This run uses the ASAP7 PDK with modified .lib files. The gates' delay, capacitance and power values were changed, so the results differ from those of the original ASAP7. The other PDK files (.lef, .gds, wire RC) are unchanged.

## src/rtl/pipeline_pkg.sv

```systemverilog
// Shared definitions for the RV32IM pipeline front-end.
//   XLEN          : datapath width (PC and instruction word)
//   NOP_INSTR     : canonical ADDI x0,x0,0 encoding
//   fetch_state_e : prefetch FSM states
//                   IDLE = may issue a request
//                   WAIT = one request outstanding
//                   DROP = outstanding response is stale and must be discarded
package pipeline_pkg;

  localparam int          XLEN      = 32;
  localparam logic [31:0] NOP_INSTR = 32'h0000_0013;

  typedef enum logic [1:0] {
    IDLE = 2'd0,
    WAIT = 2'd1,
    DROP = 2'd2
  } fetch_state_e;

endpackage

```

## src/rtl/fetch_fifo.sv

```systemverilog
// Synchronous FIFO holding {instruction, pc} pairs for the prefetch unit.
//   clk, reset   : clock, synchronous active-high reset
//   flush_i      : empties the queue; wins over push and pop
//   push_i       : write push_data_i at the tail
//   push_data_i  : entry to store
//   pop_i        : advance the head (caller guarantees the queue is non-empty)
//   head_o       : entry at the head (undefined contents when empty)
//   count_o      : occupancy, CNT_W bits so full and empty are distinct
// DEPTH must be a power of two so the pointers wrap naturally.
module fetch_fifo #(
  parameter int WIDTH = 64,
  parameter int DEPTH = 4,
  parameter int CNT_W = $clog2(DEPTH) + 1
) (
  input  logic             clk,
  input  logic             reset,
  input  logic             flush_i,
  input  logic             push_i,
  input  logic [WIDTH-1:0] push_data_i,
  input  logic             pop_i,
  output logic [WIDTH-1:0] head_o,
  output logic [CNT_W-1:0] count_o
);

  localparam int               PTR_W   = $clog2(DEPTH);
  localparam logic [PTR_W-1:0] PTR_ONE = PTR_W'(1);
  localparam logic [CNT_W-1:0] CNT_ONE = CNT_W'(1);

  logic [WIDTH-1:0] mem_q [DEPTH];
  logic [PTR_W-1:0] wr_ptr_q, rd_ptr_q;
  logic [CNT_W-1:0] count_q;

  // NOTE: sequential state is updated with non-blocking assignments so every
  // register samples values from before the edge, independent of block order.
  always_ff @(posedge clk) begin
    if (reset || flush_i) begin
      wr_ptr_q <= '0;
      rd_ptr_q <= '0;
      count_q  <= '0;
    end else begin
      if (push_i) wr_ptr_q <= wr_ptr_q + PTR_ONE;
      if (pop_i)  rd_ptr_q <= rd_ptr_q + PTR_ONE;
      case ({push_i, pop_i})
        2'b10:   count_q <= count_q + CNT_ONE;
        2'b01:   count_q <= count_q - CNT_ONE;
        default: count_q <= count_q;  // idle, or push+pop cancel out
      endcase
    end
  end

  // NOTE: the storage array is deliberately not reset; validity is tracked by
  // the pointers and count alone, which keeps the array a plain register file.
  always_ff @(posedge clk) begin
    if (push_i && !flush_i) mem_q[wr_ptr_q] <= push_data_i;
  end

  assign head_o  = mem_q[rd_ptr_q];
  assign count_o = count_q;

endmodule

```

## src/rtl/if_prefetch_unit.sv

```systemverilog
// Instruction-fetch front-end: generates the fetch PC, talks to instruction
// memory over req/gnt/rvalid with a single request outstanding, and queues
// returned instructions for the ID stage.
//   clk, reset        : clock, synchronous active-high reset
//   redirect_valid/pc : EX-stage taken branch/jump; flushes queue and in-flight fetch
//   imem_req/addr     : fetch request and word-aligned address
//   imem_gnt          : request accepted this cycle
//   imem_rvalid/rdata : response strobe and returned instruction
//   out_valid/ready   : handshake towards IF_ID_reg (ready low = stall)
//   out_instr/pc      : head instruction and its PC (zero when empty)
//   out_pc_plus_4     : out_pc + 4
//   queue_count       : current queue occupancy
module if_prefetch_unit #(
  parameter int               XLEN     = pipeline_pkg::XLEN,
  parameter int               DEPTH    = 4,
  parameter logic [XLEN-1:0]  RESET_PC = '0,
  parameter int               CNT_W    = $clog2(DEPTH) + 1
) (
  input  logic             clk,
  input  logic             reset,
  input  logic             redirect_valid,
  input  logic [XLEN-1:0]  redirect_pc,
  output logic             imem_req,
  output logic [XLEN-1:0]  imem_addr,
  input  logic             imem_gnt,
  input  logic             imem_rvalid,
  input  logic [XLEN-1:0]  imem_rdata,
  output logic             out_valid,
  input  logic             out_ready,
  output logic [XLEN-1:0]  out_instr,
  output logic [XLEN-1:0]  out_pc,
  output logic [XLEN-1:0]  out_pc_plus_4,
  output logic [CNT_W-1:0] queue_count
);

  import pipeline_pkg::*;

  localparam logic [XLEN-1:0] PC_STEP = XLEN'(4);
  localparam logic [CNT_W:0]  DEPTH_W = (CNT_W + 1)'(DEPTH);

  fetch_state_e      state_q, state_d;
  logic [XLEN-1:0]   pc_q, pc_d;          // next address to fetch
  logic [XLEN-1:0]   req_pc_q, req_pc_d;  // PC of the outstanding request
  logic              req;
  logic              push, pop;
  logic [2*XLEN-1:0] fifo_head;
  logic [CNT_W-1:0]  fifo_count;
  logic [CNT_W:0]    pending;
  logic              space;
  logic [XLEN-1:0]   redirect_target;
  logic              unused_redirect_lsbs;

  assign redirect_target      = {redirect_pc[XLEN-1:2], 2'b00};
  assign unused_redirect_lsbs = ^redirect_pc[1:0];

  // An outstanding request already owns a slot, so a queue that is full
  // (counting in-flight data) can never be overrun by a response.
  assign pending = {1'b0, fifo_count} + {{CNT_W{1'b0}}, (state_q == WAIT)};
  assign space   = pending < DEPTH_W;

  // NOTE: every always_comb output gets a default first so no path leaves a
  // signal unassigned, which would otherwise infer a latch.
  always_comb begin
    state_d  = state_q;
    pc_d     = pc_q;
    req_pc_d = req_pc_q;
    req      = 1'b0;
    push     = 1'b0;

    case (state_q)
      IDLE: begin
        req = space && !redirect_valid;
        if (req && imem_gnt) begin
          state_d  = WAIT;
          req_pc_d = pc_q;
          pc_d     = pc_q + PC_STEP;  // wraps modulo 2^XLEN
        end
      end
      WAIT: begin
        if (imem_rvalid && !redirect_valid) begin
          push    = 1'b1;
          state_d = IDLE;
        end else if (redirect_valid && !imem_rvalid) begin
          state_d = DROP;  // response still owed, but it is now stale
        end else if (redirect_valid && imem_rvalid) begin
          state_d = IDLE;  // stale response arrives with the redirect; drop it
        end
      end
      DROP: begin
        if (imem_rvalid) state_d = IDLE;
      end
      default: state_d = IDLE;
    endcase

    // Redirect overrides the sequential PC in every state.
    if (redirect_valid) pc_d = redirect_target;
  end

  always_ff @(posedge clk) begin
    if (reset) begin
      state_q  <= IDLE;
      pc_q     <= RESET_PC;
      req_pc_q <= '0;
    end else begin
      state_q  <= state_d;
      pc_q     <= pc_d;
      req_pc_q <= req_pc_d;
    end
  end

  fetch_fifo #(
    .WIDTH (2 * XLEN),
    .DEPTH (DEPTH),
    .CNT_W (CNT_W)
  ) u_fifo (
    .clk         (clk),
    .reset       (reset),
    .flush_i     (redirect_valid),
    .push_i      (push),
    .push_data_i ({imem_rdata, req_pc_q}),
    .pop_i       (pop),
    .head_o      (fifo_head),
    .count_o     (fifo_count)
  );

  // Outputs are forced quiet while reset is asserted, not only after it.
  assign imem_req      = req && !reset;
  assign imem_addr     = pc_q;
  assign out_valid     = (fifo_count != '0) && !reset;
  assign queue_count   = reset ? '0 : fifo_count;
  assign pop           = out_valid && out_ready && !redirect_valid;
  assign out_instr     = out_valid ? fifo_head[2*XLEN-1:XLEN] : '0;
  assign out_pc        = out_valid ? fifo_head[XLEN-1:0] : '0;
  assign out_pc_plus_4 = out_pc + PC_STEP;

endmodule

```

## config.mk

```make
export PLATFORM = asap7
export DESIGN_NAME = if_prefetch_unit
export DESIGN_NICKNAME = d
export VERILOG_FILES = /design/src/rtl/pipeline_pkg.sv /design/src/rtl/fetch_fifo.sv /design/src/rtl/if_prefetch_unit.sv
export SDC_FILE = /design/constraint.sdc
export NUM_CORES = 1
export LEC_CHECK = 0
export BC_NLDM_LIB_FILES = /design/modified/asap7sc7p5t_AO_RVT_FF_nldm_211120.lib /design/modified/asap7sc7p5t_INVBUF_RVT_FF_nldm_220122.lib /design/modified/asap7sc7p5t_OA_RVT_FF_nldm_211120.lib /design/modified/asap7sc7p5t_SIMPLE_RVT_FF_nldm_211120.lib /design/modified/asap7sc7p5t_SEQ_RVT_FF_nldm_220123.lib
export BUFFER_PORTS_ARGS = -buffer_cell BUFx2_ASAP7_75t_R
export CAP_MARGIN = 20
export CORE_ASPECT_RATIO = 1.2
export CORE_MARGIN = 3
export CORE_UTILIZATION = 40
export CORNER = BC
export DETAILED_ROUTE_END_ITERATION = 10
export PLACE_DENSITY_LB_ADDON = 0.08
export SYNTH_ARGS = -nofsm -noshare
export SYNTH_HDL_FRONTEND = slang
export SYNTH_SLANG_ARGS = --single-unit
export TNS_END_PERCENT = 100
```

## constraint.sdc

```tcl
# times in ps, capacitances in fF
create_clock -name clk -period 320 [get_ports clk]
set_clock_uncertainty 15 [all_clocks]
set_input_delay 16 -clock clk [delete_from_list [all_inputs] [get_ports clk]]
set_output_delay 16 -clock clk [all_outputs]
set_load 1 [all_outputs]
```

## asap7_excerpts/config.mk

```make
# Excerpt of asap7/config.mk
# A value set with ?= is a default, which the design's own settings replace.
export DONT_USE_CELLS          = *x1p*_ASAP7* *xp*_ASAP7*
export DONT_USE_CELLS          += SDF* ICG*
export IO_PLACER_H             ?= M4
export IO_PLACER_V             ?= M5
export PLACE_DENSITY ?= 0.60
export MIN_ROUTING_LAYER       ?= M2
export MIN_CLK_ROUTING_LAYER   ?= M4
export MAX_ROUTING_LAYER       ?= M7
```

## asap7_excerpts/tech.lef

```lef
# Excerpt of asap7/lef/asap7_tech_1x_201209.lef
LAYER M2
  TYPE ROUTING ;
  DIRECTION HORIZONTAL ;
  WIDTH 0.018 ;
  PITCH 0.045 0.036 ;
END M2
LAYER M3
  TYPE ROUTING ;
  DIRECTION VERTICAL ;
  PITCH 0.036 ;
  WIDTH 0.018 ;
END M3
LAYER M4
  TYPE ROUTING ;
  DIRECTION HORIZONTAL ;
  PITCH 0.048 ;
  WIDTH 0.024 ;
END M4
LAYER M5
  TYPE ROUTING ;
  DIRECTION VERTICAL ;
  PITCH 0.048 ;
  WIDTH 0.024 ;
END M5
LAYER M6
  TYPE ROUTING ;
  DIRECTION HORIZONTAL ;
  PITCH 0.064 ;
  WIDTH 0.032 ;
END M6
LAYER M7
  TYPE ROUTING ;
  DIRECTION VERTICAL ;
  PITCH 0.064 ;
  WIDTH 0.032 ;
  TYPE ROUTING ;
  DIRECTION VERTICAL ;
END M7
# Excerpt of asap7/lef/asap7sc7p5t_28_R_1x_220121a.lef
SITE asap7sc7p5t
  CLASS CORE ;
  SIZE 0.054 BY 0.270 ;
END asap7sc7p5t
```

## asap7_excerpts/setRC.tcl

```tcl
# Excerpt of asap7/setRC.tcl
# Resistance in kohm and capacitance in fF, per um of wire. Final timing uses extracted values instead.
set_layer_rc -layer M2 -resistance 4.62311E-02 -capacitance 1.84542E-01
set_layer_rc -layer M3 -resistance 3.63251E-02 -capacitance 1.53955E-01
set_layer_rc -layer M4 -resistance 2.03083E-02 -capacitance 1.89434E-01
set_layer_rc -layer M5 -resistance 1.93005E-02 -capacitance 1.71593E-01
set_layer_rc -layer M6 -resistance 1.18619E-02 -capacitance 1.76146E-01
set_layer_rc -layer M7 -resistance 1.25311E-02 -capacitance 1.47030E-01
set_wire_rc -signal -resistance 3.23151E-02 -capacitance 1.73323E-01
set_wire_rc -clock -resistance 5.13971E-02 -capacitance 1.44549E-01
```

## asap7_excerpts/modified/cells.lib

```liberty
/* modified .lib: these are not the original PDK's values */
/* An excerpt, not the whole library; the values are the modified ones that the flow read. Cells:
   for some kinds of gate, the type with the most instances after synthesis (run 1). It also covers
   part of the worst setup path after synthesis (run 1). Some of that path's arcs have their delay
   table, with only the index points near the path's slews and loads. Further tables are examples,
   with their first few index points only. All files have the units and conditions of the first.
   Everything else is left out. */
/* /design/modified/asap7sc7p5t_AO_RVT_FF_nldm_211120.lib (modified) */
library (asap7sc7p5t_AO_RVT_FF_nldm_211120) {
  delay_model : table_lookup;
  capacitive_load_unit (1,ff);
  leakage_power_unit : "1pW";
  time_unit : "1ps";
  voltage_unit : "1V";
  input_threshold_pct_fall : 50;
  input_threshold_pct_rise : 50;
  nom_voltage : 0.77;
  output_threshold_pct_fall : 50;
  output_threshold_pct_rise : 50;
  slew_lower_threshold_pct_fall : 10;
  slew_lower_threshold_pct_rise : 10;
  slew_upper_threshold_pct_fall : 90;
  slew_upper_threshold_pct_rise : 90;
  lu_table_template (delay_template_7x7_x1) {
    variable_1 : input_net_transition;
    variable_2 : total_output_net_capacitance;
  }
  power_lut_template (power_template_7x7_x1) {
    variable_1 : input_transition_time;
    variable_2 : total_output_net_capacitance;
  }
  cell (AO21x1_ASAP7_75t_R) {
    area : 0.08748;
    leakage_power () {
      value : 67.2524;
    }
    pin (Y) {
      direction : output;
      function : "(A1 * A2) + (B)";
      max_capacitance : 46.08;
      timing () {
        related_pin : "A1";
        timing_sense : positive_unate;
        timing_type : combinational;
        cell_rise (delay_template_7x7_x1) {
          index_1 ("5, 10");
          index_2 ("0.72, 1.44, 2.88");
          values ( \
            "8.12163, 9.6199, 12.3035", \
            "8.69992, 10.2006, 12.8807" \
          );
        }
      }
      internal_power () {
        related_pin : "B";
        when : "(!A1 * !A2)";
        rise_power (power_template_7x7_x1) {
          index_1 ("5, 10");
          index_2 ("0.72, 1.44, 2.88");
          values ( \
            "0.166914, 0.174767, 0.181577", \
            "0.1589, 0.165361, 0.17241" \
          );
        }
      }
    }
    pin (A1) {
      direction : input;
      capacitance : 0.564207;
    }
    pin (A2) {
      direction : input;
      capacitance : 0.577097;
    }
    pin (B) {
      direction : input;
      capacitance : 0.577361;
    }
  }
}
/* /design/modified/asap7sc7p5t_INVBUF_RVT_FF_nldm_220122.lib (modified) */
library (asap7sc7p5t_INVBUF_RVT_FF_nldm_211120) {
  lu_table_template (delay_template_7x7_x1) {
    variable_1 : input_net_transition;
    variable_2 : total_output_net_capacitance;
  }
  cell (BUFx2_ASAP7_75t_R) {
    area : 0.0729;
    leakage_power () {
      value : 98.2858;
    }
    pin (Y) {
      direction : output;
      function : "A";
      max_capacitance : 92.16;
    }
    pin (A) {
      direction : input;
      capacitance : 0.438552;
    }
  }
  cell (BUFx6f_ASAP7_75t_R) {
    area : 0.1458;
    pin (Y) {
      direction : output;
      function : "A";
      max_capacitance : 184.32;
      timing () {
        related_pin : "A";
        timing_sense : positive_unate;
        timing_type : combinational;
        cell_fall (delay_template_7x7_x1) {
          index_1 ("10, 20, 40");
          index_2 ("2.88, 5.76, 11.52");
          values ( \
            "12.6968, 14.2349, 16.8577", \
            "15.6186, 17.1805, 19.7553", \
            "19.812, 21.4605, 24.1547" \
          );
        }
      }
    }
    pin (A) {
      direction : input;
      capacitance : 1.0132;
    }
  }
  cell (INVx1_ASAP7_75t_R) {
    area : 0.04374;
    leakage_power () {
      value : 19.5697;
    }
    pin (Y) {
      direction : output;
      function : "!A";
      max_capacitance : 46.08;
      timing () {
        related_pin : "A";
        timing_sense : negative_unate;
        timing_type : combinational;
        cell_rise (delay_template_7x7_x1) {
          index_1 ("5, 10, 20");
          index_2 ("0.72, 1.44");
          values ( \
            "5.71435, 7.88715", \
            "7.34051, 9.73738", \
            "9.64184, 12.8256" \
          );
        }
      }
    }
    pin (A) {
      direction : input;
      capacitance : 0.567484;
    }
  }
}
/* /design/modified/asap7sc7p5t_OA_RVT_FF_nldm_211120.lib (modified) */
library (asap7sc7p5t_OA_RVT_FF_nldm_211120) {
  lu_table_template (delay_template_7x7_x1) {
    variable_1 : input_net_transition;
    variable_2 : total_output_net_capacitance;
  }
  cell (OA21x2_ASAP7_75t_R) {
    area : 0.10206;
    leakage_power () {
      value : 121.945;
    }
    pin (Y) {
      direction : output;
      function : "(A1 * B) + (A2 * B)";
      max_capacitance : 92.16;
      timing () {
        related_pin : "A2";
        timing_sense : positive_unate;
        timing_type : combinational;
        cell_fall (delay_template_7x7_x1) {
          index_1 ("5, 10, 20, 40, 80");
          index_2 ("1.44, 2.88");
          values ( \
            "15.5395, 17.8257", \
            "16.8249, 19.0641", \
            "19.5848, 21.8349", \
            "23.9, 26.2439", \
            "30.1294, 32.5895" \
          );
        }
      }
    }
    pin (A1) {
      direction : input;
      capacitance : 0.451401;
    }
    pin (A2) {
      direction : input;
      capacitance : 0.473398;
    }
    pin (B) {
      direction : input;
      capacitance : 0.464514;
    }
  }
}
/* /design/modified/asap7sc7p5t_SIMPLE_RVT_FF_nldm_211120.lib (modified) */
library (asap7sc7p5t_SIMPLE_RVT_FF_nldm_250407) {
  lu_table_template (delay_template_7x7) {
    variable_1 : input_net_transition;
    variable_2 : total_output_net_capacitance;
  }
  power_lut_template (power_template_7x7) {
    variable_1 : input_transition_time;
    variable_2 : total_output_net_capacitance;
  }
  cell (AND2x2_ASAP7_75t_R) {
    area : 0.08748;
    cell_leakage_power : 63.9726;
    leakage_power () {
      value : 63.9726;
    }
    pin (Y) {
      direction : output;
      function : "(A * B)";
      max_capacitance : 92.16;
      timing () {
        related_pin : "A";
        timing_sense : positive_unate;
        timing_type : combinational;
        cell_rise (delay_template_7x7) {
          index_1 ("5, 10");
          index_2 ("1.44, 2.88");
          values ( \
            "9.67547, 11.3322", \
            "10.3213, 11.9764" \
          );
        }
      }
    }
    pin (A) {
      direction : input;
      capacitance : 0.503319;
    }
    pin (B) {
      direction : input;
      capacitance : 0.51354;
    }
  }
  cell (NAND2x1_ASAP7_75t_R) {
    area : 0.08748;
    cell_leakage_power : 63.5298;
    leakage_power () {
      value : 63.5298;
    }
    pin (Y) {
      direction : output;
      function : "(!A) + (!B)";
      max_capacitance : 46.08;
      timing () {
        related_pin : "A";
        timing_sense : negative_unate;
        timing_type : combinational;
        cell_rise (delay_template_7x7) {
          index_1 ("5, 10");
          index_2 ("0.72, 1.44, 2.88");
          values ( \
            "5.42846, 6.83004, 9.55451", \
            "6.57579, 7.98574, 10.7288" \
          );
        }
      }
      internal_power () {
        related_pin : "B";
        rise_power (power_template_7x7) {
          index_1 ("5, 10, 20");
          index_2 ("0.72, 1.44");
          values ( \
            "0.341869, 0.373774", \
            "0.311805, 0.339486", \
            "0.301176, 0.317736" \
          );
        }
      }
    }
    pin (A) {
      direction : input;
      capacitance : 1.06819;
    }
    pin (B) {
      direction : input;
      capacitance : 1.06974;
    }
  }
  cell (NOR2x1_ASAP7_75t_R) {
    area : 0.08748;
    cell_leakage_power : 51.8364;
    leakage_power () {
      value : 51.8364;
    }
    pin (Y) {
      direction : output;
      function : "(!A * !B)";
      max_capacitance : 46.08;
      timing () {
        related_pin : "A";
        timing_sense : negative_unate;
        timing_type : combinational;
        cell_rise (delay_template_7x7) {
          index_1 ("5, 10");
          index_2 ("0.72, 1.44");
          values ( \
            "5.35426, 6.84497", \
            "6.316, 7.85429" \
          );
        }
      }
    }
    pin (A) {
      direction : input;
      capacitance : 0.762608;
    }
    pin (B) {
      direction : input;
      capacitance : 0.772933;
    }
  }
  cell (OR2x2_ASAP7_75t_R) {
    area : 0.08748;
    cell_leakage_power : 132.431;
    leakage_power () {
      value : 132.431;
    }
    pin (Y) {
      direction : output;
      function : "(A) + (B)";
      max_capacitance : 92.16;
    }
    pin (A) {
      direction : input;
      capacitance : 0.499484;
    }
    pin (B) {
      direction : input;
      capacitance : 0.497677;
    }
  }
  cell (OR3x1_ASAP7_75t_R) {
    area : 0.08748;
    pin (Y) {
      direction : output;
      function : "(A) + (B) + (C)";
      max_capacitance : 46.08;
      timing () {
        related_pin : "B";
        timing_sense : positive_unate;
        timing_type : combinational;
        cell_fall (delay_template_7x7) {
          index_1 ("10, 20");
          index_2 ("0.72, 1.44");
          values ( \
            "20.883, 23.5176", \
            "23.149, 25.7814" \
          );
        }
      }
    }
    pin (A) {
      direction : input;
      capacitance : 0.568715;
    }
    pin (B) {
      direction : input;
      capacitance : 0.533473;
    }
    pin (C) {
      direction : input;
      capacitance : 0.562253;
    }
  }
  cell (OR3x2_ASAP7_75t_R) {
    area : 0.10206;
    pin (Y) {
      direction : output;
      function : "(A) + (B) + (C)";
      max_capacitance : 92.16;
      timing () {
        related_pin : "B";
        timing_sense : positive_unate;
        timing_type : combinational;
        cell_fall (delay_template_7x7) {
          index_1 ("5, 10, 20");
          index_2 ("2.88, 5.76");
          values ( \
            "27.6315, 32.4895", \
            "28.7218, 33.5852", \
            "31.0258, 35.892" \
          );
        }
      }
    }
    pin (A) {
      direction : input;
      capacitance : 0.569477;
    }
    pin (B) {
      direction : input;
      capacitance : 0.533427;
    }
    pin (C) {
      direction : input;
      capacitance : 0.559765;
    }
  }
  cell (OR5x2_ASAP7_75t_R) {
    area : 0.13122;
    pin (Y) {
      direction : output;
      function : "(A) + (B) + (C) + (D) + (E)";
      max_capacitance : 92.16;
      timing () {
        related_pin : "D";
        timing_sense : positive_unate;
        timing_type : combinational;
        cell_fall (delay_template_7x7) {
          index_1 ("5, 10");
          index_2 ("2.88, 5.76");
          values ( \
            "43.0877, 48.9829", \
            "44.0863, 49.9788" \
          );
        }
      }
    }
    pin (A) {
      direction : input;
      capacitance : 0.493519;
    }
    pin (B) {
      direction : input;
      capacitance : 0.454612;
    }
    pin (C) {
      direction : input;
      capacitance : 0.452882;
    }
    pin (D) {
      direction : input;
      capacitance : 0.452774;
    }
    pin (E) {
      direction : input;
      capacitance : 0.489291;
    }
  }
  cell (TIELOx1_ASAP7_75t_R) {
    area : 0.04374;
    cell_leakage_power : 0.930182;
    leakage_power () {
      value : 0.930182;
    }
    pin (L) {
      direction : output;
      function : "0";
    }
  }
  cell (XNOR2x2_ASAP7_75t_R) {
    area : 0.16038;
    cell_leakage_power : 91.0754;
    leakage_power () {
      value : 91.0754;
    }
    pin (Y) {
      direction : output;
      function : "(A * B) + (!A * !B)";
      max_capacitance : 92.16;
      timing () {
        related_pin : "A";
        timing_sense : non_unate;
        timing_type : combinational;
        cell_rise (delay_template_7x7) {
          index_1 ("5, 10");
          index_2 ("1.44, 2.88");
          values ( \
            "14.3074, 15.8719", \
            "15.1046, 16.6728" \
          );
        }
      }
    }
    pin (A) {
      direction : input;
      capacitance : 0.822502;
    }
    pin (B) {
      direction : input;
      capacitance : 0.770898;
    }
  }
}
/* /design/modified/asap7sc7p5t_SEQ_RVT_FF_nldm_220123.lib (modified) */
library (asap7sc7p5t_SEQ_RVT_FF_nldm_220123) {
  lu_table_template (delay_template_7x7) {
    variable_1 : input_net_transition;
    variable_2 : total_output_net_capacitance;
  }
  power_lut_template (passive_power_template_7x1) {
    variable_1 : input_transition_time;
  }
  cell (DFFHQNx1_ASAP7_75t_R) {
    area : 0.2916;
    leakage_power () {
      value : 111.517;
    }
    pin (QN) {
      direction : output;
      function : "IQN";
      max_capacitance : 46.08;
      timing () {
        related_pin : "CLK";
        timing_sense : non_unate;
        timing_type : rising_edge;
        cell_fall (delay_template_7x7) {
          index_1 ("5, 10, 20");
          index_2 ("0.72, 1.44");
          values ( \
            "25.1324, 27.9154", \
            "26.3219, 29.1073", \
            "28.4396, 31.2258" \
          );
        }
      }
    }
    pin (CLK) {
      direction : input;
      capacitance : 0.428048;
      internal_power () {
        when : "(!D * !QN)";
        fall_power (passive_power_template_7x1) {
          index_1 ("5, 10, 20");
          values ( \
            "0.510957, 0.506832, 0.503161" \
          );
        }
      }
    }
    pin (D) {
      direction : input;
      capacitance : 0.509507;
    }
    ff (IQN,IQNN) {
      clocked_on : "CLK";
      next_state : "!D";
    }
  }
}
```

Results with the modified .lib:
After elaboration in Yosys (flattened, before gate mapping):

Memories as Yosys holds them, arrays and structs flattened. A register that Yosys moved wholly into a read port is not among the register bits.
Index checks and enable logic that the tools add are counted.

* input port bits: 70
* bits in writable memories: 256
* register bits after elaboration: 73
* logic and storage cells: 66
* output and inout port bits: 133
* memory bits (read-only): 0
* bits in latches: 0
* memories: 1

* shift-type cells: 0
* $add $sub $neg: 7
* muxes and demuxes: 20
* equality and inequality tests: 7
* order comparisons: 1
* bitwise operators: 0
* multiply operators: 0
* div/mod/pow operators: 0
* reduce and logical (&&, ||, !) cells: 23

Memories
* u_fifo.mem_q: depth 4, bits a word 64, read ports 1, clocked after Yosys merged registers in 1, wr ports 1, RTL line fetch_fifo.sv:29 `logic [WIDTH-1:0] mem_q [DEPTH];`

Operator list (count)
* $mux W32: 5
* $add A32 B3 Y32 const B: 2
* $mux W2: 7
* $logic_and A1 B1 Y1: 10
* $pmux W2 S3: 1
* $pmux W3 S2: 1
* $reduce_bool A2 Y1: 3
* $mux W1: 5
* $add A2 B1 Y2 const B: 2
* $add A3 B1 Y4: 1
* $eq A2 B1 Y1 const B: 2
* $eq A2 B2 Y1 const B: 2
* $lt A4 B3 Y1 const B: 1
* $ne A2 B2 Y1 const B: 2
* $ne A4 B1 Y1 const B: 1
* $reduce_and A2 Y1: 2
* $add A3 B1 Y3 const B: 1
* $logic_not A1 Y1: 3
* $mux W3: 1
* $reduce_and A3 Y1: 1
* $reduce_bool A3 Y1: 1
* $sub A3 B1 Y3 const B: 1
* $logic_not A2 Y1: 1
* $reduce_or A2 Y1: 1
* $logic_or A1 B1 Y1: 1

Longest topological paths before layout:

Gate-level depths: netlist (run 1).

* depth in word-level cells: 8
* mapped depth: 12
* mapped depth without buffers: 8

By module:

From an unflattened synthesis (run 1), not the netlist that was laid out.

* cells, all modules: 1989
* area, all modules: 240.832 µm²

Modules (own cells, without submodules)
* fetch_fifo: seq. area each 77.274 µm², times used 1, cells an instance 1364, area each 172.365 µm²
* if_prefetch_unit: seq. area each 18.079 µm², times used 1, cells an instance 625, area each 68.468 µm²

Worst setup path before layout (run 1):

OpenSTA, ideal clock, no wires.

* path kind: reg2reg
* start: register pc_q[3], in the netlist imem_addr[3]
* end: register pc_q[29], in the netlist imem_addr[29]
* required time: 300.2 ps
* slack: 60.7 ps
* stages on the path, launching flop included: 11
* arrival: 239.5 ps
* buffers on the path: 3
* period minus slack after synthesis: 259.3 ps
* setup time: 4.8 ps
* cell sequence: DFFHQNx1 -> BUFx6f -> OR3x2 -> OR3x1 -> BUFx6f -> OR4x1 -> BUFx6f -> OR5x2 -> OA21x2 -> OA21x2 -> OA21x2

* longest elaborated chain between the ends: 4

RTL lines
* from (decl): RTL line if_prefetch_unit.sv:42 `logic [XLEN-1:0] pc_q, pc_d;`
* from (signal assigned): RTL line if_prefetch_unit.sv:106 `pc_q <= pc_d;`
* $add A32 B3 Y32: RTL line if_prefetch_unit.sv:76 `pc_d = pc_q + PC_STEP;`
* $mux W32: RTL line if_prefetch_unit.sv:73 `if (req && imem_gnt) begin`
* $mux W32: RTL line if_prefetch_unit.sv:70 `case (state_q)`
* $mux W32: RTL line if_prefetch_unit.sv:96 `if (redirect_valid) pc_d = redirect_target;`

No other way between the ends. The select of a mux whose other input is x is not followed.
A chain may end at the register's enable or synchronous reset.

Use of the excerpt's cells after synthesis (run 1):

Instances and area
* DFFHQNx1: count 319, area of all instances 93.020 µm²
* NAND2x1: count 184, area of all instances 16.096 µm²
* BUFx2: count 174, area of all instances 12.685 µm²
* AO21x1: count 169, area of all instances 14.784 µm²
* AND2x2: count 166, area of all instances 14.522 µm²
* INVx1: count 161, area of all instances 7.042 µm²
* OA21x2: count 129, area of all instances 13.166 µm²
* NOR2x1: count 96, area of all instances 8.398 µm²
* OR2x2: count 23, area of all instances 2.012 µm²
* OR3x1: count 17, area of all instances 1.487 µm²
* XNOR2x2: count 12, area of all instances 1.925 µm²
* BUFx6f: count 3, area of all instances 0.437 µm²
* OR5x2: count 1, area of all instances 0.131 µm²
* OR3x2: count 1, area of all instances 0.102 µm²
* TIELOx1: count 1, area of all instances 0.044 µm²
* types not in the excerpt (20): count 380, area of all instances 44.965 µm²
* all cells: count 1836, area of all instances 230.816 µm²

Cell delays on the worst setup path before layout (run 1):

OpenSTA, ideal clock, no wires.

* path kind: reg2reg
* launch clock arrival: 0.0 ps

Arc by arc
* DFFHQNx1: pins CLK->QN, edge in and out rise->fall, input transition 0.0 ps, output load 1.01 fF, cell delay 25.1 ps
* BUFx6f: pins A->Y, edge in and out fall->fall, input transition 11.4 ps, output load 4.55 fF, cell delay 14.0 ps
* OR3x2: pins B->Y, edge in and out fall->fall, input transition 7.0 ps, output load 3.21 fF, cell delay 28.6 ps
* OR3x1: pins B->Y, edge in and out fall->fall, input transition 15.2 ps, output load 1.01 fF, cell delay 23.1 ps
* BUFx6f: pins A->Y, edge in and out fall->fall, input transition 10.4 ps, output load 5.11 fF, cell delay 14.0 ps
* OR4x1: pins C->Y, edge in and out fall->fall, input transition 7.4 ps, output load 1.01 fF, cell delay 27.4 ps
* BUFx6f: pins A->Y, edge in and out fall->fall, input transition 11.8 ps, output load 5.21 fF, cell delay 14.5 ps
* OR5x2: pins D->Y, edge in and out fall->fall, input transition 7.5 ps, output load 4.08 fF, cell delay 46.0 ps
* OA21x2: pins A2->Y, edge in and out fall->fall, input transition 21.8 ps, output load 0.47 fF, cell delay 18.5 ps
* OA21x2: pins A2->Y, edge in and out fall->fall, input transition 5.5 ps, output load 0.45 fF, cell delay 14.1 ps
* OA21x2: pins A1->Y, edge in and out fall->fall, input transition 5.2 ps, output load 0.51 fF, cell delay 14.2 ps

* arrival: 239.5 ps
* required time: 300.2 ps
* slack: 60.7 ps

Results with the modified .lib:
==> impl_metrics.tcl, run 1 <==
set metrics [dict create \
    status "finished, final reports clean" \
    synth.avg_cell_area_sq_um 0.1257 \
    fillers 3028 \
    die_area_sq_um 902.5 \
    powerDensity_nw_per_um2 10810 \
    rows 96 \
    finalCriticalPeriod_ps 309.7 \
    path_class "reg2out" \
    routed-wl-m3_um 2916 \
    rsz0062_at_grt "no" \
    cts_num_sinks 319 \
    synth_area_sq_um 230.8 \
    p_leak_nw 176.3 \
    grt.total_usage_pct 7.865 \
    path_clk_slew_ps 11 \
    worstSetupEndpointType "output port" \
    min_from "redirect_pc[10]" \
    hold_viol 0 \
    grt_max_degree 79 \
    grt_pass1_vias 16224 \
    final_cell_mix "BUFx2, DFFHQNx1, NAND2x1" \
    io-pin-count 203 \
    crit_fanout 7 \
    numCtsBuffers 21 \
    worstPathArrival_ps 279 \
    ff2ff_setup_slack_ps 44 \
    power_mw 2.989 \
    grt_pass1_wl_um 9109 \
    tns_ps 0 \
    wl_per_cell_um 2.456 \
    period_share_pct 96.77 \
    setup_viol 0 \
    overflow 0 \
    layout-area-overhead-vs-synth_pct 19.77 \
    htree_levels 1 \
    chipHeight_um 32.31 \
    r2r_cells 8 \
    antenna-diode-count 0 \
    via_count 17433 \
    drt_iter0_drc 379 \
    cp.required_ps 289 \
    drc 0 \
    dp_slack_ps 48.74 \
    wl_m2_um 2381 \
    wl_m4_um 651 \
    nNetsFinal 2346 \
    setup_ws_ps 10.34 \
    synth_seq_cells 319 \
    chipWidth_um 27.93 \
    synthCells 1836 \
    yosysUniqueCellTypes 35 \
    yosys_warnings 1 \
    cts_tree "done" \
    ir_drop_mv 9.172 \
    final_max_slew_viol_count 0 \
    gp_congestion 0.5377 \
    max-cap-violations 0 \
    vias_per_cell 7.029 \
    first_pass_iters 4 \
    worstSkewPairLatency_ps 61 \
    final_area_sq_um 276.5 \
    dpl-instance-area_sq_um 242.2 \
    r2r_end "imem_addr[29]" \
    ys_seq_area_share_pct 40.30 \
    dp_hpwl_um 4052 \
    utilization_pct 48.77 \
    hold_path_depth 8 \
    final_common_cell "BUFx2" \
    initial_core_util_pct 40.72 \
    ant_nets 0 \
    critPathLaunchType "flop" \
    timing.rr.start "imem_addr[13]" \
    core_area_sq_um 566.9 \
    drive_gt1_share_pct 49.04 \
    worstMarginPinSlew_ps 157.7 \
    clock_tree.root_cell "BUFx8" \
    io_buffer_count 194 \
    fmax_ghz 3.229 \
    hold_class "in2reg" \
    whs_endpoint "imem_addr[10]" \
    drt_wl_total_um 6090 \
    max_slew_margin_pct 50.71 \
    clock_path_buffers 3 \
]
## critical path, cell delays in order (launching register included)
cell and delay, ps:
DFFHQNx3 38, BUFx6f 16, BUFx12f 14, NAND2x1 5
OA211x2 19, OA22x2 18, NAND3x1 7, OR4x1 36
OR4x1 33, OA21x2 14, BUFx2 13
## cell families after synthesis
family	count (synthesis)	synth area share, %
simple gates	572	22.03
flops	319	40.30
compound gates	583	27.34
other cells	1	0.01895
xor+xnor	22	1.529
buf+inv	339	8.787
## layout make-up
cell class	count	area, sq um	area share [%]
repair buffers	590	45.18	16.34
clock inverters	10	0.7727	0.2795
tie cells	6	0.2624	0.09493
inverters	161	7.100	2.568
flip-flops and latches	319	93.05	33.66
multi-input cells	1177	117.8	42.60
clock buffers	25	6.721	2.431
well taps	192	5.599	2.025
## cells in the mapped netlist
cell type / number / area [sq um]
DFFHQNx1: 319 / 93.02
NAND2x1: 184 / 16.10
BUFx2: 174 / 12.68
AO21x1: 169 / 14.78
AND2x2: 166 / 14.52
INVx1: 161 / 7.042
OA21x2: 129 / 13.17
OA211x2: 127 / 14.81
AOI21x1: 100 / 11.66
NOR2x1: 96 / 8.398
AND3x1: 53 / 4.636
OR2x2: 23 / 2.012
AO32x1: 20 / 2.333
OR3x1: 17 / 1.487
OAI21x1: 15 / 1.750
AND4x1: 14 / 1.429
AO211x2: 12 / 2.799
XNOR2x2: 12 / 1.925
XOR2x2: 10 / 1.604
OR4x1: 9 / 0.9185
AOI22x1: 4 / 0.5832
BUFx6f: 3 / 0.4374
OA222x2: 3 / 0.5249
OR3x4: 3 / 0.3937
AOI221x1: 2 / 0.4082
NAND3x1: 2 / 0.3208
AND5x1: 1 / 0.1166
AO22x1: 1 / 0.1312
BUFx4f: 1 / 0.1166
NOR3x1: 1 / 0.1604
OA22x2: 1 / 0.1458
OR3x2: 1 / 0.1021
OR4x2: 1 / 0.1166
OR5x2: 1 / 0.1312
TIELOx1: 1 / 0.04374
## metal layers
metal / up-vias / share of wire [%] / GRT usage, %
M1: 6964 / - / -
M2: 9571 / 39 / 17.48
M3: 769 / 48 / 16.07
M4: 129 / 11 / 3.337
M5: 0 / 2.3 / 1.202
M6: 0 / 0 / 0
M7: - / 0 / 0
## state kept, by name (all words and copies together) (netlist names), named ones only
name,cells
state_q,2
u_fifo.rd_ptr_q,2
u_fifo.count_o,3
imem_addr,30
u_fifo.mem_q,248
req_pc_q,30
u_fifo.wr_ptr_q,2
## stage by stage
stage | hold WS, ps | cells
after floorplan | 0.7414 | 1841
after global placement | 10.26 | 2091
after detailed placement | 10.41 | 2091
after CTS | 0.1024 | 2474
after global routing | 2.122 | 2480
final | 4.454 | 2480
## worst max-delay path by stage
stage	startpoint	endpoint	slack, ps	cells after the start
4_1_cts	flop	out_pc_plus_4[23]	3	9
5_1_grt	flop	out_pc_plus_4[29]	0.7	10
2_1_floorplan	imem_addr[3]	imem_addr[29]	61	10
3_3_place_gp	flop	out_pc_plus_4[29]	48	9
6_report	flop	out_pc_plus_4[29]	10	10
3_5_place_dp	flop	out_pc_plus_4[29]	49	9
## repair_timing
action                                  in CTS  in global routing
hold buffers                               345                  0
cloned                                       0                  2
pin swaps                                    0                  3
endpoints found under the hold margin      187                  0
setup buffers                                3                  4
resized for setup                            6                 13
endpoints found under the setup margin      15                  4
## report_power, final
part           switching, mW  leakage, nW  internal, mW
sequential             0.104         35.6          1.19
clock                  0.487         7.82         0.608
combinational          0.206          133         0.395
total                  0.798          176          2.19
Power figures use the tool's default switching activity.
==> run 2, diff against run 1 <==
--- a/config.mk
+++ b/config.mk
@@ -6,14 +6,13 @@
 export NUM_CORES = 1
 export LEC_CHECK = 0
 export BC_NLDM_LIB_FILES = /design/modified/asap7sc7p5t_AO_RVT_FF_nldm_211120.lib /design/modified/asap7sc7p5t_INVBUF_RVT_FF_nldm_220122.lib /design/modified/asap7sc7p5t_OA_RVT_FF_nldm_211120.lib /design/modified/asap7sc7p5t_SIMPLE_RVT_FF_nldm_211120.lib /design/modified/asap7sc7p5t_SEQ_RVT_FF_nldm_220123.lib
-export BUFFER_PORTS_ARGS = -buffer_cell BUFx2_ASAP7_75t_R
 export CAP_MARGIN = 20
 export CORE_ASPECT_RATIO = 1.2
 export CORE_MARGIN = 3
 export CORE_UTILIZATION = 40
 export CORNER = BC
 export DETAILED_ROUTE_END_ITERATION = 10
-export PLACE_DENSITY_LB_ADDON = 0.08
+export DONT_BUFFER_PORTS = 1
 export SYNTH_ARGS = -nofsm -noshare
 export SYNTH_HDL_FRONTEND = slang
 export SYNTH_SLANG_ARGS = --single-unit
Results with the modified .lib:
==> impl_metrics.tcl, run 2 (synthesis gave the netlist of run 1 again) <==
set metrics [dict create \
    grt_max_degree 77 \
    period_share_pct 98.36 \
    rsz0062_at_grt "no" \
    clockPowerShare_pct 36.9 \
    final_max_slew_viol_count 0 \
    initial_core_util_pct 40.72 \
    path_clk_slew_ps 12 \
    dpl-instance-area_sq_um 228.1 \
    power_frac_seq_pct 42.6 \
    antenna-diode-count 0 \
    setup_viol 0 \
    first_pass_iters 4 \
    max-cap-violations 0 \
    wl_per_cell_um 2.541 \
    largest_reg_flops 248 \
    worstSetupEndpointType "output port" \
    core_area_sq_um 566.9 \
    final_area_sq_um 270.2 \
    path_class "reg2out" \
    grt_pass1_wl_um 8825 \
    clock_path_buffers 3 \
    drt_iter0_drc 550 \
    cp.required_ps 289 \
    internal-power_mw 2.232 \
    fmax_ghz 3.177 \
    min_from "redirect_pc[6]" \
    finalCriticalPeriod_ps 314.8 \
    r2r_cells 8 \
    fillers 2712 \
    drc 0 \
    cts_num_sinks 319 \
    max_slew_margin_pct 44.69 \
    ff2ff_setup_slack_ps 47 \
    clock_tree.root_cell "BUFx8" \
    hold_path_depth 7 \
    crit_fanout 41 \
    rows 96 \
    hold_class "in2reg" \
    cts_tree "done" \
    utilization_pct 47.66 \
    htree_levels 1 \
    io_buffer_count 0 \
    status "finished, final reports clean" \
    die_area_sq_um 902.5 \
    gp_congestion 0.5614 \
    ir_drop_mv 8.453 \
    worstPathArrival_ps 284 \
    ant_nets 0 \
    powerDensity_nw_per_um2 11250 \
    dp.cells 1901 \
    grt.total_usage_pct 7.650 \
    grt_pass1_vias 15722 \
    max_flop_register "u_fifo.mem_q" \
    final_common_cell "BUFx2" \
    p_leak_nw 169.1 \
    whs_endpoint "imem_addr[6]" \
    p_switching_mw 0.8065 \
    timing.rr.start "imem_addr[11]" \
    critPathLaunchType "flop" \
    io-pin-count 203 \
    via_count 17352 \
    final_cell_mix "BUFx2, DFFHQNx1, NAND2x1" \
    tns_ps 0 \
    swShare_pct 26.54 \
    dp_hpwl_um 3943 \
    drt_wl_total_um 6090 \
    stdcell_count 2397 \
    worstSkewPairLatency_ps 64 \
    hold_viol 0 \
    overflow 0 \
    layout-area-overhead-vs-synth_pct 17.05 \
    r2r_end "imem_addr[30]" \
    chipWidth_um 27.93 \
    worstMarginPinSlew_ps 177.0 \
    numCtsBuffers 21 \
    vias_per_cell 7.239 \
    p_comb_share_pct 20.6 \
    chipHeight_um 32.31 \
    drive_gt1_share_pct 46.94 \
    nNetsFinal 2262 \
]
==> run 2: changes by cell type in the layout (fill, tap and decap cells not counted), sizes merged <==
cell	change
BUF	-80
CKINVDC	+2
INV	-5
==> run 2: worst max-delay path, stage by stage (launching register included) <==
cell and delay (ps):
DFFHQNx3 45, BUFx10 24, OR2x2 25, OAI21x1 5, AO21x1 15, OAI21x1 10, OR4x1 34, OR4x1 31
OA21x2 15
==> run 2: power by group through the flow <==
stage	sequential [mW]	combinational [mW]	clock [mW]
2_1_floorplan	1.31	0.441	0
5_1_grt	1.30	0.652	1.18
3_3_place_gp	1.32	0.451	0
6_report	1.29	0.625	1.12
4_1_cts	1.29	0.600	1.13
3_5_place_dp	1.32	0.455	0
==> run 2: cell type report <==
cell class,count,area (sq um),area share (%)
clock buffers,29,7.144,2.644
clock inverters,7,1.050,0.3886
inverters,161,7.071,2.617
multi-input cells,1177,117.5,43.49
flip-flops and latches,319,93.05,34.44
well taps,192,5.599,2.072
tie cells,6,0.2624,0.09714
repair buffers,506,38.51,14.25
==> run 2: how the worst max path moves through the flow <==
| stage | startpoint | cells past startpoint | end | slack, ps |
|---|---|---|---|---|
| after global placement | flop | 7 | out_pc_plus_4[23] | 53 |
| after global routing | flop | 8 | out_pc_plus_4[29] | 0.6 |
| final | flop | 8 | out_pc_plus_4[29] | 5 |
| after floorplan | imem_addr[3] | 10 | imem_addr[29] | 61 |
| after CTS | flop | 7 | out_pc_plus_4[29] | 2 |
| after detailed placement | flop | 7 | out_pc_plus_4[23] | 54 |
==> run 2: repair_timing <==
| item | in CTS | in global routing |
|---|---|---|
| setup endpoints to repair | 15 | 3 |
| setup buffers | 3 | 0 |
| resized for setup | 7 | 2 |
| pin swaps | 0 | 1 |
| hold endpoints to repair | 226 | 37 |
| cloned | 0 | 0 |
| hold buffers | 389 | 68 |
==> run 2: routing by layer <==
metal  routed length (um)  global-route usage [%]  vias to the layer above
M7                      0                       0                        -
M2                   2252                   16.52                     9487
M1                      -                       -                     6797
M5                    156                   1.306                        2
M4                    841                   4.173                      140
M6                      0                       0                        0
M3                   2839                   15.23                      926
==> run 2: metrics by stage <==
stage	hold WS (ps)	power [mW]	setup WS, ps
CTS	-45.82	3.027	2.406
floorplan	0.7414	1.749	60.68
global placement	-0.9528	1.773	53.35
detailed placement	-0.8161	1.779	53.65
global route	1.770	3.127	0.6322
finish	3.629	3.039	5.245
